File: src/rtl/contatore_mod_updown.sv
// Modulo-MOD up/down counter with synchronous load, variable step and wrap/saturate
// mode. Exposes the registered count, the combinational next count, tc and a sticky ovf flag.
module contatore_mod_updown #(
    parameter int N      = 4,
    parameter int MOD    = 10,
    parameter int STEP_W = 2,
    parameter int SAT    = 0
) (
    input  logic              clock,
    input  logic              reset_n,
    input  logic              en,
    input  logic              load,
    input  logic [N-1:0]      load_val,
    input  logic              up,
    input  logic [STEP_W-1:0] step,
    input  logic              clr_ovf,
    output logic [N-1:0]      count_q,
    output logic [N-1:0]      count_next,
    output logic              tc,
    output logic              ovf_sticky
);

    generate
        if (MOD < 2 || MOD > (1 << N)) begin : g_bad_mod
            $error("contatore_mod_updown: MOD must lie in 2..2^N");
        end
        if (((1 << STEP_W) - 1) >= MOD) begin : g_bad_step
            $error("contatore_mod_updown: 2^STEP_W-1 must be smaller than MOD");
        end
    endgenerate

    // The modulus may equal 2^N, so it only fits in N+1 bits.
    localparam logic [N:0]   MOD_W   = (N+1)'(MOD);
    localparam logic [N-1:0] MAX_CNT = N'(MOD - 1);

    logic [N:0] ext_q;
    logic [N:0] ext_step;
    logic [N:0] sum;

    assign ext_q    = {1'b0, count_q};
    assign ext_step = (N+1)'(step);
    assign sum      = ext_q + ext_step;

    // NOTE: every output of this block gets a default first, so no path leaves
    // a variable unassigned and no latch is inferred.
    always_comb begin
        count_next = count_q;
        tc         = 1'b0;
        if (!reset_n) begin
            count_next = '0;
        end else if (load) begin
            count_next = ({1'b0, load_val} < MOD_W) ? load_val : MAX_CNT;
        end else if (en) begin
            if (up) begin
                if (sum < MOD_W) begin
                    count_next = sum[N-1:0];
                end else begin
                    tc         = 1'b1;
                    count_next = (SAT != 0) ? MAX_CNT : N'(sum - MOD_W);
                end
            end else begin
                if (ext_q >= ext_step) begin
                    count_next = N'(ext_q - ext_step);
                end else begin
                    tc         = 1'b1;
                    count_next = (SAT != 0) ? '0 : N'(ext_q + MOD_W - ext_step);
                end
            end
        end
    end

    // NOTE: state registers use non-blocking assignments so every flop samples
    // the values from before the edge, independent of statement order.
    always_ff @(posedge clock or negedge reset_n) begin
        if (!reset_n) begin
            count_q    <= '0;
            ovf_sticky <= 1'b0;
        end else begin
            count_q <= count_next;
            if (tc) begin
                ovf_sticky <= 1'b1;
            end else if (clr_ovf) begin
                ovf_sticky <= 1'b0;
            end
        end
    end

endmodule

File: config.mk
export PLATFORM = asap7
export DESIGN_NAME = contatore_mod_updown
export DESIGN_NICKNAME = d
export VERILOG_FILES = /design/src/rtl/contatore_mod_updown.sv
export SDC_FILE = /design/constraint.sdc
export NUM_CORES = 1
export LEC_CHECK = 0
export BUFFER_PORTS_ARGS = -buffer_cell BUFx2_ASAP7_75t_R
export CORE_ASPECT_RATIO = 0.9
export CORE_MARGIN = 1
export CORE_UTILIZATION = 30
export CORNER = BC
export DETAILED_ROUTE_END_ITERATION = 10
export GPL_TIMING_DRIVEN = 0
export HOLD_SLACK_MARGIN = 15.0
export PLACE_DENSITY = 0.58
export SETUP_SLACK_MARGIN = 20.0
export SYNTH_ARGS = -nofsm -noshare
export SYNTH_HDL_FRONTEND = slang
export SYNTH_SLANG_ARGS = --single-unit
File: constraint.sdc
# times in ps, capacitances in fF
create_clock -name clock -period 580 [get_ports clock]
set_clock_uncertainty 15 [all_clocks]
set_input_delay 87 -clock clock [delete_from_list [all_inputs] [get_ports clock]]
set_output_delay 87 -clock clock [all_outputs]
set_load 0.5 [all_outputs]
==> out/metrics.yaml, run 1 <==
routing:
  dr_total_vias: 668
  m4_length_um: 14
  drc_errors: 0
  drt_first_pass_iters: 3
  route.antenna.remaining_nets: 0
  drt-initial-drc-count: 21
  routedWlPerCell_um: 1.29
  wl_m3_um: 77
  wl_m2_um: 74
  vias_per_cell: 5.02
  routed_wl_um: 172
pwr:
  max-vdd-ir-drop_mv: 2.38
  power.leakage_nw: 6.34
  power.density_nw_per_um2: 4690
worst_setup_path:
  critPathTopFamily: "adder cells"
  cp-start-kind: "input pin"
  end_kind: "primary output"
  cp.required_ps: 478
  slowest_delay_ps: 48
  crit_path_cell_trace: "BUFx2 -> AND2x2 -> FAx1 -> AND2x2 -> FAx1 -> XNOR2x2 -> AO21x1 -> AO21x1 -> AO32x1 -> BUFx2"
  path_class: "in2out"
  path_buf_inv: 2
  arrival_ps: 328
  slowest_stage: "FAx1"
  crit_fanout: 5
final_layout:
  fin_nets: 113
  layout_commonest_cell: "BUFx2"
  drive_gt1_share_pct: 46.4
  syn_to_final_growth_pct: 36.5
  mostFrequentLayoutCells: "BUFx2, INVx1, AND2x2, AO21x1"
  antennaDiodeCount: 0
clocking:
  insertion_delay_ps: 26
  cts_tree: "built"
  cts_buffers: 3
  cts_setup_buffers: 0
  clkTransAtPathRegs_ps: 8
  clockRootBuffer: "BUFx2"
  ctsResizeCount: 0
  htree_levels: 1
  clockBufferDepth: 2
  cts_sinks: 5
  cts_hold_repair.buffers: 0
synthesis:
  ys_warn_count: 1
  synth-main-ff-cell: "DFFASRHQNx1"
  avgSynthCellArea_um2: 0.118
  synth_cell_types: 22
  synth_area_um2: 8.15
  postSynthCellCount: 69
  ys_seq_area_share_pct: 23.3
  synth_seq_cells: 5
  async_flop_share_pct: 100
global_route:
  grt-ovfl-total: 0
  grt_max_degree: 10
  grt_pass1_vias: 658
  grt_pass1_wl_um: 290
  globalRouteTotalUtil_pct: 4.30
die:
  dieArea_um2: 52.0
  coreArea_um2: 26.5
  die_y_um: 6.95
  ios: 22
  start_util_pct: 30.7
  die_x_um: 7.49
  rows: 18
timing:
  final_max_slew_viol_count: 0
  finalHoldViolCount: 0
  rsz0062_at_grt: "false"
  fmax_mhz: 2320
  timing.hold.ws_ps: 33.4
  fin_crit_ps: 430
  setup_tns_ps: 0
  slew_headroom_pct: 80.2
  setup_viol: 0
  post-route-period-util_pct: 74.2
  tightest_slew_ps: 63.5
outcome:
  status: "complete, no violations"
placement:
  hpwl_um: 152
  portBuffers: 20
  gp_congestion: 0.457
hold_path:
  hold_class: "reg2reg"
flow_run:
  maxCapViolations: 0
-- path summary, 6_finish.rpt --
path,startpoint,end,slack [ps],depth (start not counted)
max in group asynchronous,reset_n,count_q[3],495,1
max reg2reg,count_q[0],count_q[2],277,10
min reg2reg,ovf_sticky,ovf_sticky,33,2
min,ovf_sticky,ovf_sticky,33,2
min in group asynchronous,reset_n,count_q[2],42,1
max,step[0],count_next[1],150,10
-- final cells by class --
type,instances,area (µm²)
fillers,143,15.4
well taps,36,1.05
tie cells,5,0.219
plain buffers,2,0.292
clock buffers,4,0.292
flip-flops and latches,5,1.90
repair buffers,20,1.46
inverters,13,0.627
multi-input cells,48,5.29
-- metrics by stage --
step,area (µm²),cells,total power [mW],setup WS (ps),util [%]
2_1_floorplan,8.33,73,0.0321,196,-
3_3_place_gp,10.8,129,0.0382,150,40.9
3_5_place_dp,10.8,129,0.0383,149,40.9
4_1_cts,11.1,133,0.0527,149,42.0
5_1_grt,11.1,133,0.0545,142,42.0
6_report,11.1,133,0.0522,150,42.0
-- synthesized netlist by cell type (3+ instances only) --
| cell type | n | area share, % |
|---|---|---|
| INVx1 | 11 | 5.9 |
| OR3x1 | 3 | 3.2 |
| NAND2x1 | 4 | 4.3 |
| OA21x2 | 3 | 3.8 |
| AND3x1 | 4 | 4.3 |
| DFFASRHQNx1 | 5 | 23 |
| AND2x2 | 8 | 8.6 |
| FAx1 | 3 | 7.5 |
| XNOR2x2 | 3 | 5.9 |
| AO21x1 | 8 | 8.6 |
-- logic make-up (layout without fill, tap and decap cells) --
family | Yosys count | in the layout | synth area share (%)
and+or+nand+nor | 22 | 22 | 24.0
AOI/OAI and AO/OA | 18 | 18 | 23.3
buffers and inverters | 15 | 39 | 11.3
xor gates and xnor gates | 5 | 5 | 10.2
DFF | 5 | 5 | 23.3
adders and majority gates | 3 | 3 | 7.51
other | 1 | 5 | 0.537
-- metal layers --
layer | vias up | global-route usage, % | part of all wire [%]
M7 | - | 0 | 0
M6 | 0 | 0 | 0
M5 | 0 | 1.21 | 3.5
M4 | 10 | 2.41 | 8.1
M3 | 33 | 7.62 | 45
M2 | 358 | 9.97 | 43
M1 | 267 | - | -
-- worst register-to-register path, stage by stage, from the launching register on --
cell	delay [ps]
DFFASRHQNx1	52
INVx1	14
AND2x2	18
FAx1	49
AND2x2	28
FAx1	33
AND2x2	23
XNOR2x1	15
AO21x1	15
AO21x1	11
AO22x1	18
-- sequential cells by signal, indices dropped and copies added, names as in the netlist --
name and cells:
ovf_sticky 1, count_q 4
-- power by group --
part           switching (mW)  leakage (nW)  total (mW)  internal (mW)
clock network         0.00526         0.174      0.0143        0.00903
logic                  0.0116          5.64      0.0264         0.0149
registers             0.00150         0.534      0.0115         0.0100
Power figures use the tool's default switching activity.
==> run 2, diff against run 1 <==
==> constraint.sdc (replaced) <==
# times in ps, capacitances in fF
create_clock -name clock -period 420 [get_ports clock]
set_clock_uncertainty 15 [all_clocks]
set_input_delay 63 -clock clock [delete_from_list [all_inputs] [get_ports clock]]
set_output_delay 63 -clock clock [all_outputs]
set_load 0.5 [all_outputs]
==> out/metrics.yaml, run 2 (synthesized netlist as in run 1, its figures left out) <==
flow_run:
  maxCapViolations: 0  # unchanged
pwr:
  power.leakage_nw: 6.58  # was 6.34 nW
  max-vdd-ir-drop_mv: 3.29  # was 2.38 mV
  power.density_nw_per_um2: 6530  # was 4690 nW/µm²
worst_setup_path:
  cp_common_cell: "AND2x2"
  critPathTopFamily: "simple AND/OR/NAND/NOR gates"  # was adder cells
  arrival_ps: 308  # was 328 ps
  crit_fanout: 4  # was 5
  crit_path_cell_trace: "INVx1 -> AND2x2 -> FAx1 -> XNOR2x1 -> AND2x2 -> FAx1 -> AND2x2 -> XNOR2x1 -> AO21x1 -> AO21x1 -> AO22x1 -> BUFx2"  # was BUFx2 -> AND2x2 -> FAx1 -> AND2x2 -> FAx1 -> XNOR2x2 -> AO21x1 -> AO21x1 -> AO32x1 -> BUFx2
  cp.required_ps: 342  # was 478 ps
  path_class: "reg2out"  # was in2out
  end_kind: "primary output"  # unchanged
  cp-start-kind: "register"  # was input pin
  slowest_stage: "DFFASRHQNx1"  # was FAx1
  path_buf_inv: 2  # unchanged
  slowest_delay_ps: 50  # was 48 ps
final_layout:
  regMostFlops: "count_q"  # unchanged
  fin_area_um2: 11.4  # was 11.1 µm²
  layout_commonest_cell: "BUFx2"  # unchanged
  largest_register_ffs: 4  # unchanged
  fin_nets: 116  # was 113
  mostFrequentLayoutCells: "BUFx2, INVx1, AND2x2, AO21x1"  # unchanged
  drive_gt1_share_pct: 48.0  # was 46.4%
  antennaDiodeCount: 0  # unchanged
  largestRegisters: "count_q (4), ovf_sticky (1)"  # unchanged
  syn_to_final_growth_pct: 39.7  # was 36.5%
die:
  start_util_pct: 30.7  # unchanged
  rows: 18  # unchanged
  coreArea_um2: 26.5  # unchanged
  ios: 22  # unchanged
  die_y_um: 6.95  # unchanged
  die_x_um: 7.49  # unchanged
  dieArea_um2: 52.0  # unchanged
clocking:
  cts_buffers: 3  # unchanged
  cts_tree: "built"  # unchanged
  cts_sinks: 5  # unchanged
  cts_hold_repair.buffers: 0  # unchanged
  clkTransAtPathRegs_ps: 9  # was 8 ps
  clockRootBuffer: "BUFx2"  # unchanged
  ctsResizeCount: 0  # unchanged
  insertion_delay_ps: 26  # about the same
  htree_levels: 1  # unchanged
  cts_setup_buffers: 0  # unchanged
  clockBufferDepth: 2  # unchanged
global_route:
  grt-ovfl-total: 0  # unchanged
  globalRouteTotalUtil_pct: 4.30  # unchanged
  grt_pass1_wl_um: 290  # unchanged
  grt_pass1_vias: 658  # unchanged
  grt_max_degree: 10  # unchanged
placement:
  portBuffers: 20  # unchanged
  hpwl_um: 152  # unchanged
  post_dp_cell_area_um2: 10.8  # unchanged
  gp_congestion: 0.457  # unchanged
routing:
  drc_errors: 0  # unchanged
  drt_first_pass_iters: 2  # was 3
  wl_m3_um: 79  # was 77 µm
  m4_length_um: 16  # was 14 µm
  routed_wl_um: 174  # was 172 µm
  dr_total_vias: 687  # was 668
  drt-initial-drc-count: 25  # was 21
  routedWlPerCell_um: 1.28  # was 1.29 µm
  route.antenna.remaining_nets: 0  # unchanged
  vias_per_cell: 5.05  # was 5.02
  wl_m2_um: 72  # was 74 µm
timing:
  rsz0062_at_grt: "false"  # unchanged
  setup_tns_ps: 0  # unchanged
  post-route-period-util_pct: 91.9
  fin_crit_ps: 386
  slew_headroom_pct: 82.7  # was 80.2%
  finalHoldViolCount: 0  # unchanged
  final_max_slew_viol_count: 0  # unchanged
  setup_viol: 0  # unchanged
  tightest_slew_ps: 55.4  # was 63.5 ps
  fmax_mhz: 2590
outcome:
  status: "complete, no violations"  # unchanged
hold_path:
  hold_class: "in2async"  # was reg2reg
## run 2: final cells by class
class	count	area, µm²
sequential	5	1.90
tie	5	0.219
tap	36	1.05
fill	144	15.1
multi-input combinational	48	5.29
inverter	13	0.627
clock buffer	4	0.292
timing repair buffer	23	1.72
buffer	2	0.292
## run 2: worst paths after layout
check	start	end	slack [ps]	cells past startpoint
min in group clock	ovf_sticky	ovf_sticky	33	2
max reg2reg	count_q[0]	count_q[3]	127	11
min reg2reg	ovf_sticky	ovf_sticky	33	2
max	count_q[0]	count_next[2]	34	12
min	reset_n	count_q[2]	19	1
max in group asynchronous	reset_n	count_q[3]	360	1
## run 2: where the power goes
part	internal [mW]	total (mW)	leakage (nW)	switching, mW
Sequential	0.0138	0.0158	0.534	0.00202
Combinational	0.0222	0.0388	5.87	0.0166
Clock	0.0125	0.0197	0.174	0.00726
Total	0.0485	0.0744	6.58	0.0259
## run 2: per-stage QoR
| step | util, % | power, mW | std cells | setup slack, ps | hold slack (ps) |
|---|---|---|---|---|---|
| after floorplan | - | 0.0443 | 73 | 84.0 | 31.1 |
| after global placement | 40.9 | 0.0527 | 129 | 37.9 | 32.8 |
| after detailed placement | 40.9 | 0.0528 | 129 | 37.0 | 33.1 |
| after CTS | 42.0 | 0.0728 | 133 | 20.3 | 18.7 |
| after global routing | 43.0 | 0.0776 | 136 | 20.9 | 17.6 |
| final | 43.0 | 0.0744 | 136 | 33.9 | 18.7 |
## run 2: routing by layer
metal  track usage (%)  share of wire (%)
M7                   0                  0
M6                   0                  0
M5                1.21                3.4
M4                2.41                9.2
M3                7.62                 45
M2                9.97                 41
==> run 3, diff against run 2 <==
--- a/config.mk
+++ b/config.mk
@@ -10,6 +10,7 @@
 export CORE_MARGIN = 1
 export CORE_UTILIZATION = 30
 export CORNER = BC
+export CTS_BUF_LIST = BUFx8_ASAP7_75t_R
 export DETAILED_ROUTE_END_ITERATION = 10
 export GPL_TIMING_DRIVEN = 0
 export HOLD_SLACK_MARGIN = 15.0
==> out/metrics.yaml, run 3 (synthesized netlist as in run 1, its figures left out) <==
outcome:
  status: "complete, no violations"  # unchanged
timing:
  rsz0062_at_grt: "false"  # unchanged
  setup_tns_ps: 0  # unchanged
  final_max_slew_viol_count: 0  # unchanged
  finalHoldViolCount: 0  # unchanged
  fin_ws_ps: 30.8  # was 33.9 ps
  setup_viol: 0  # unchanged
  slew_headroom_pct: 82.7  # about the same
  tightest_slew_ps: 55.4  # about the same
  fin_crit_ps: 389  # was 386 ps
  fmax_mhz: 2570  # was 2590 MHz
  post-route-period-util_pct: 92.7  # was 91.9%
pwr:
  clkPwrFrac_pct: 42.8  # was 26.5%
  max-vdd-ir-drop_mv: 4.57  # was 3.29 mV
  p_total_uw: 96.0  # was 74.4 µW
  p_sw_uw: 27.3  # was 25.9 µW
  p_comb_share_pct: 40.5  # was 52.2%
  power.density_nw_per_um2: 8220  # was 6530 nW/µm²
  switching_share_pct: 28.5  # was 34.8%
  power.leakage_nw: 6.89  # was 6.58 nW
  pwr-share-seq_pct: 16.6  # was 21.3%
  intPower_uw: 68.7  # was 48.5 µW
die:
  rows: 18  # unchanged
  coreArea_um2: 26.5  # unchanged
  die_x_um: 7.49  # unchanged
  dieArea_um2: 52.0  # unchanged
  die_y_um: 6.95  # unchanged
  start_util_pct: 30.7  # unchanged
  ios: 22  # unchanged
worst_setup_path:
  crit_fanout: 4  # unchanged
  arrival_ps: 311  # was 308 ps
  cp.required_ps: 342  # about the same
  path_class: "reg2out"  # unchanged
  end_kind: "primary output"  # unchanged
  cp-start-kind: "register"  # unchanged
routing:
  vias_per_cell: 4.93  # was 5.05
  drc_errors: 0  # unchanged
  routedWlPerCell_um: 1.29  # was 1.28 µm
  routed_wl_um: 175  # was 174 µm
  route.antenna.remaining_nets: 0  # unchanged
  drt-initial-drc-count: 26  # was 25
  wl_m3_um: 79  # unchanged
  wl_m2_um: 72  # unchanged
  m4_length_um: 16  # unchanged
  dr_total_vias: 671  # was 687
  drt_first_pass_iters: 2  # unchanged
global_route:
  grt_pass1_vias: 671  # was 658
  grt_pass1_wl_um: 294  # was 290 µm
  globalRouteTotalUtil_pct: 4.44  # was 4.30%
  grt-ovfl-total: 0  # unchanged
  grt_max_degree: 10  # unchanged
clocking:
  clockRootBuffer: "BUFx8"  # was BUFx2
  cts_tree: "built"  # unchanged
  clkTransAtPathRegs_ps: 7  # was 9 ps
  insertion_delay_ps: 31  # was 26 ps
  cts_hold_repair.buffers: 0  # unchanged
  htree_levels: 1  # unchanged
  cts_buffers: 3  # unchanged
  cts_sinks: 5  # unchanged
  clockBufferDepth: 2  # unchanged
final_layout:
  syn_to_final_growth_pct: 43.3  # was 39.7%
  mostFrequentLayoutCells: "BUFx2, INVx1, AND2x2, AO21x1"  # unchanged
  regMostFlops: "count_q"  # unchanged
  fin_nets: 116  # unchanged
  fin_util_pct: 44.1  # was 43.0%
  largestRegisters: "count_q (4), ovf_sticky (1)"  # unchanged
  n_fill_cell: 147  # was 144
  drive_gt1_share_pct: 48.0  # unchanged
  antennaDiodeCount: 0  # unchanged
  layout_commonest_cell: "BUFx2"  # unchanged
  largest_register_ffs: 4  # unchanged
  fin_cells: 136  # unchanged
flow_run:
  maxCapViolations: 0  # unchanged
hold_path:
  hold_class: "in2async"  # unchanged
placement:
  hpwl_um: 152  # unchanged
  dp_cells: 129  # unchanged
  pre_cts_ws_ps: 37.0  # unchanged
  portBuffers: 20  # unchanged
  gp_congestion: 0.457  # unchanged
run 3: what timing repair did:
item                       CTS  global route
pin swaps                    1             2
setup buffers                1             2
setup endpoints to repair    1             2
resized for setup            0             1
run 3: metal layers:
metal	global-route usage (%)	part of all wire, %
M5	1.45	3.4
M2	10.0	41
M7	0	0
M4	2.65	9.1
M6	0	0
M3	7.80	45
run 3: cell type report:
class	instances	area, µm²	share of cell area, %
plain buffers	2	0.292	2.50
well taps	36	1.05	8.99
flip-flops and latches	5	1.90	16.2
clock buffers	3	0.525	4.49
clock inverters	1	0.0437	0.375
tie cells	5	0.219	1.87
multi-input cells	48	5.29	45.3
repair buffers	23	1.72	14.7
inverters	13	0.642	5.49
run 3: worst paths after layout:
kind	startpoint	end	slack (ps)	depth (start not counted)
setup / recovery	count_q[0]	count_next[2]	31	12
hold / removal	reset_n	count_q[2]	16	1
setup reg to reg	count_q[0]	count_q[3]	130	12
hold reg to reg	ovf_sticky	ovf_sticky	33	2
max in group asynchronous	reset_n	count_q[3]	365	1
min in group clock	load_val[2]	count_q[2]	33	2
run 3: critical path, cell delays in order (launching register included):
cell	delay (ps)
DFFASRHQNx1	50
INVx1	11
AND2x2	17
FAx1	23
XNOR2x1	25
AND2x2	21
FAx1	25
AND2x2	26
XNOR2x1	14
AO21x1	15
AO21x1	15
AO22x1	21
BUFx2	15
run 3: power groups by stage:
stage / logic [mW] / registers [mW] / clock network, mW
CTS: 0.0379 / 0.0160 / 0.0417
global route: 0.0406 / 0.0161 / 0.0429
detailed placement: 0.0367 / 0.0161 / 0
finish: 0.0389 / 0.0160 / 0.0412
global placement: 0.0366 / 0.0161 / 0
floorplan: 0.0285 / 0.0158 / 0
run 3: stage by stage:
step                instance area [µm²]  hold WS, ps
detailed placement                 10.8         33.1
global placement                   10.8         32.8
CTS                                11.5         16.0
global route                       11.7         15.9
finish                             11.7         15.7
floorplan                          8.33         31.1
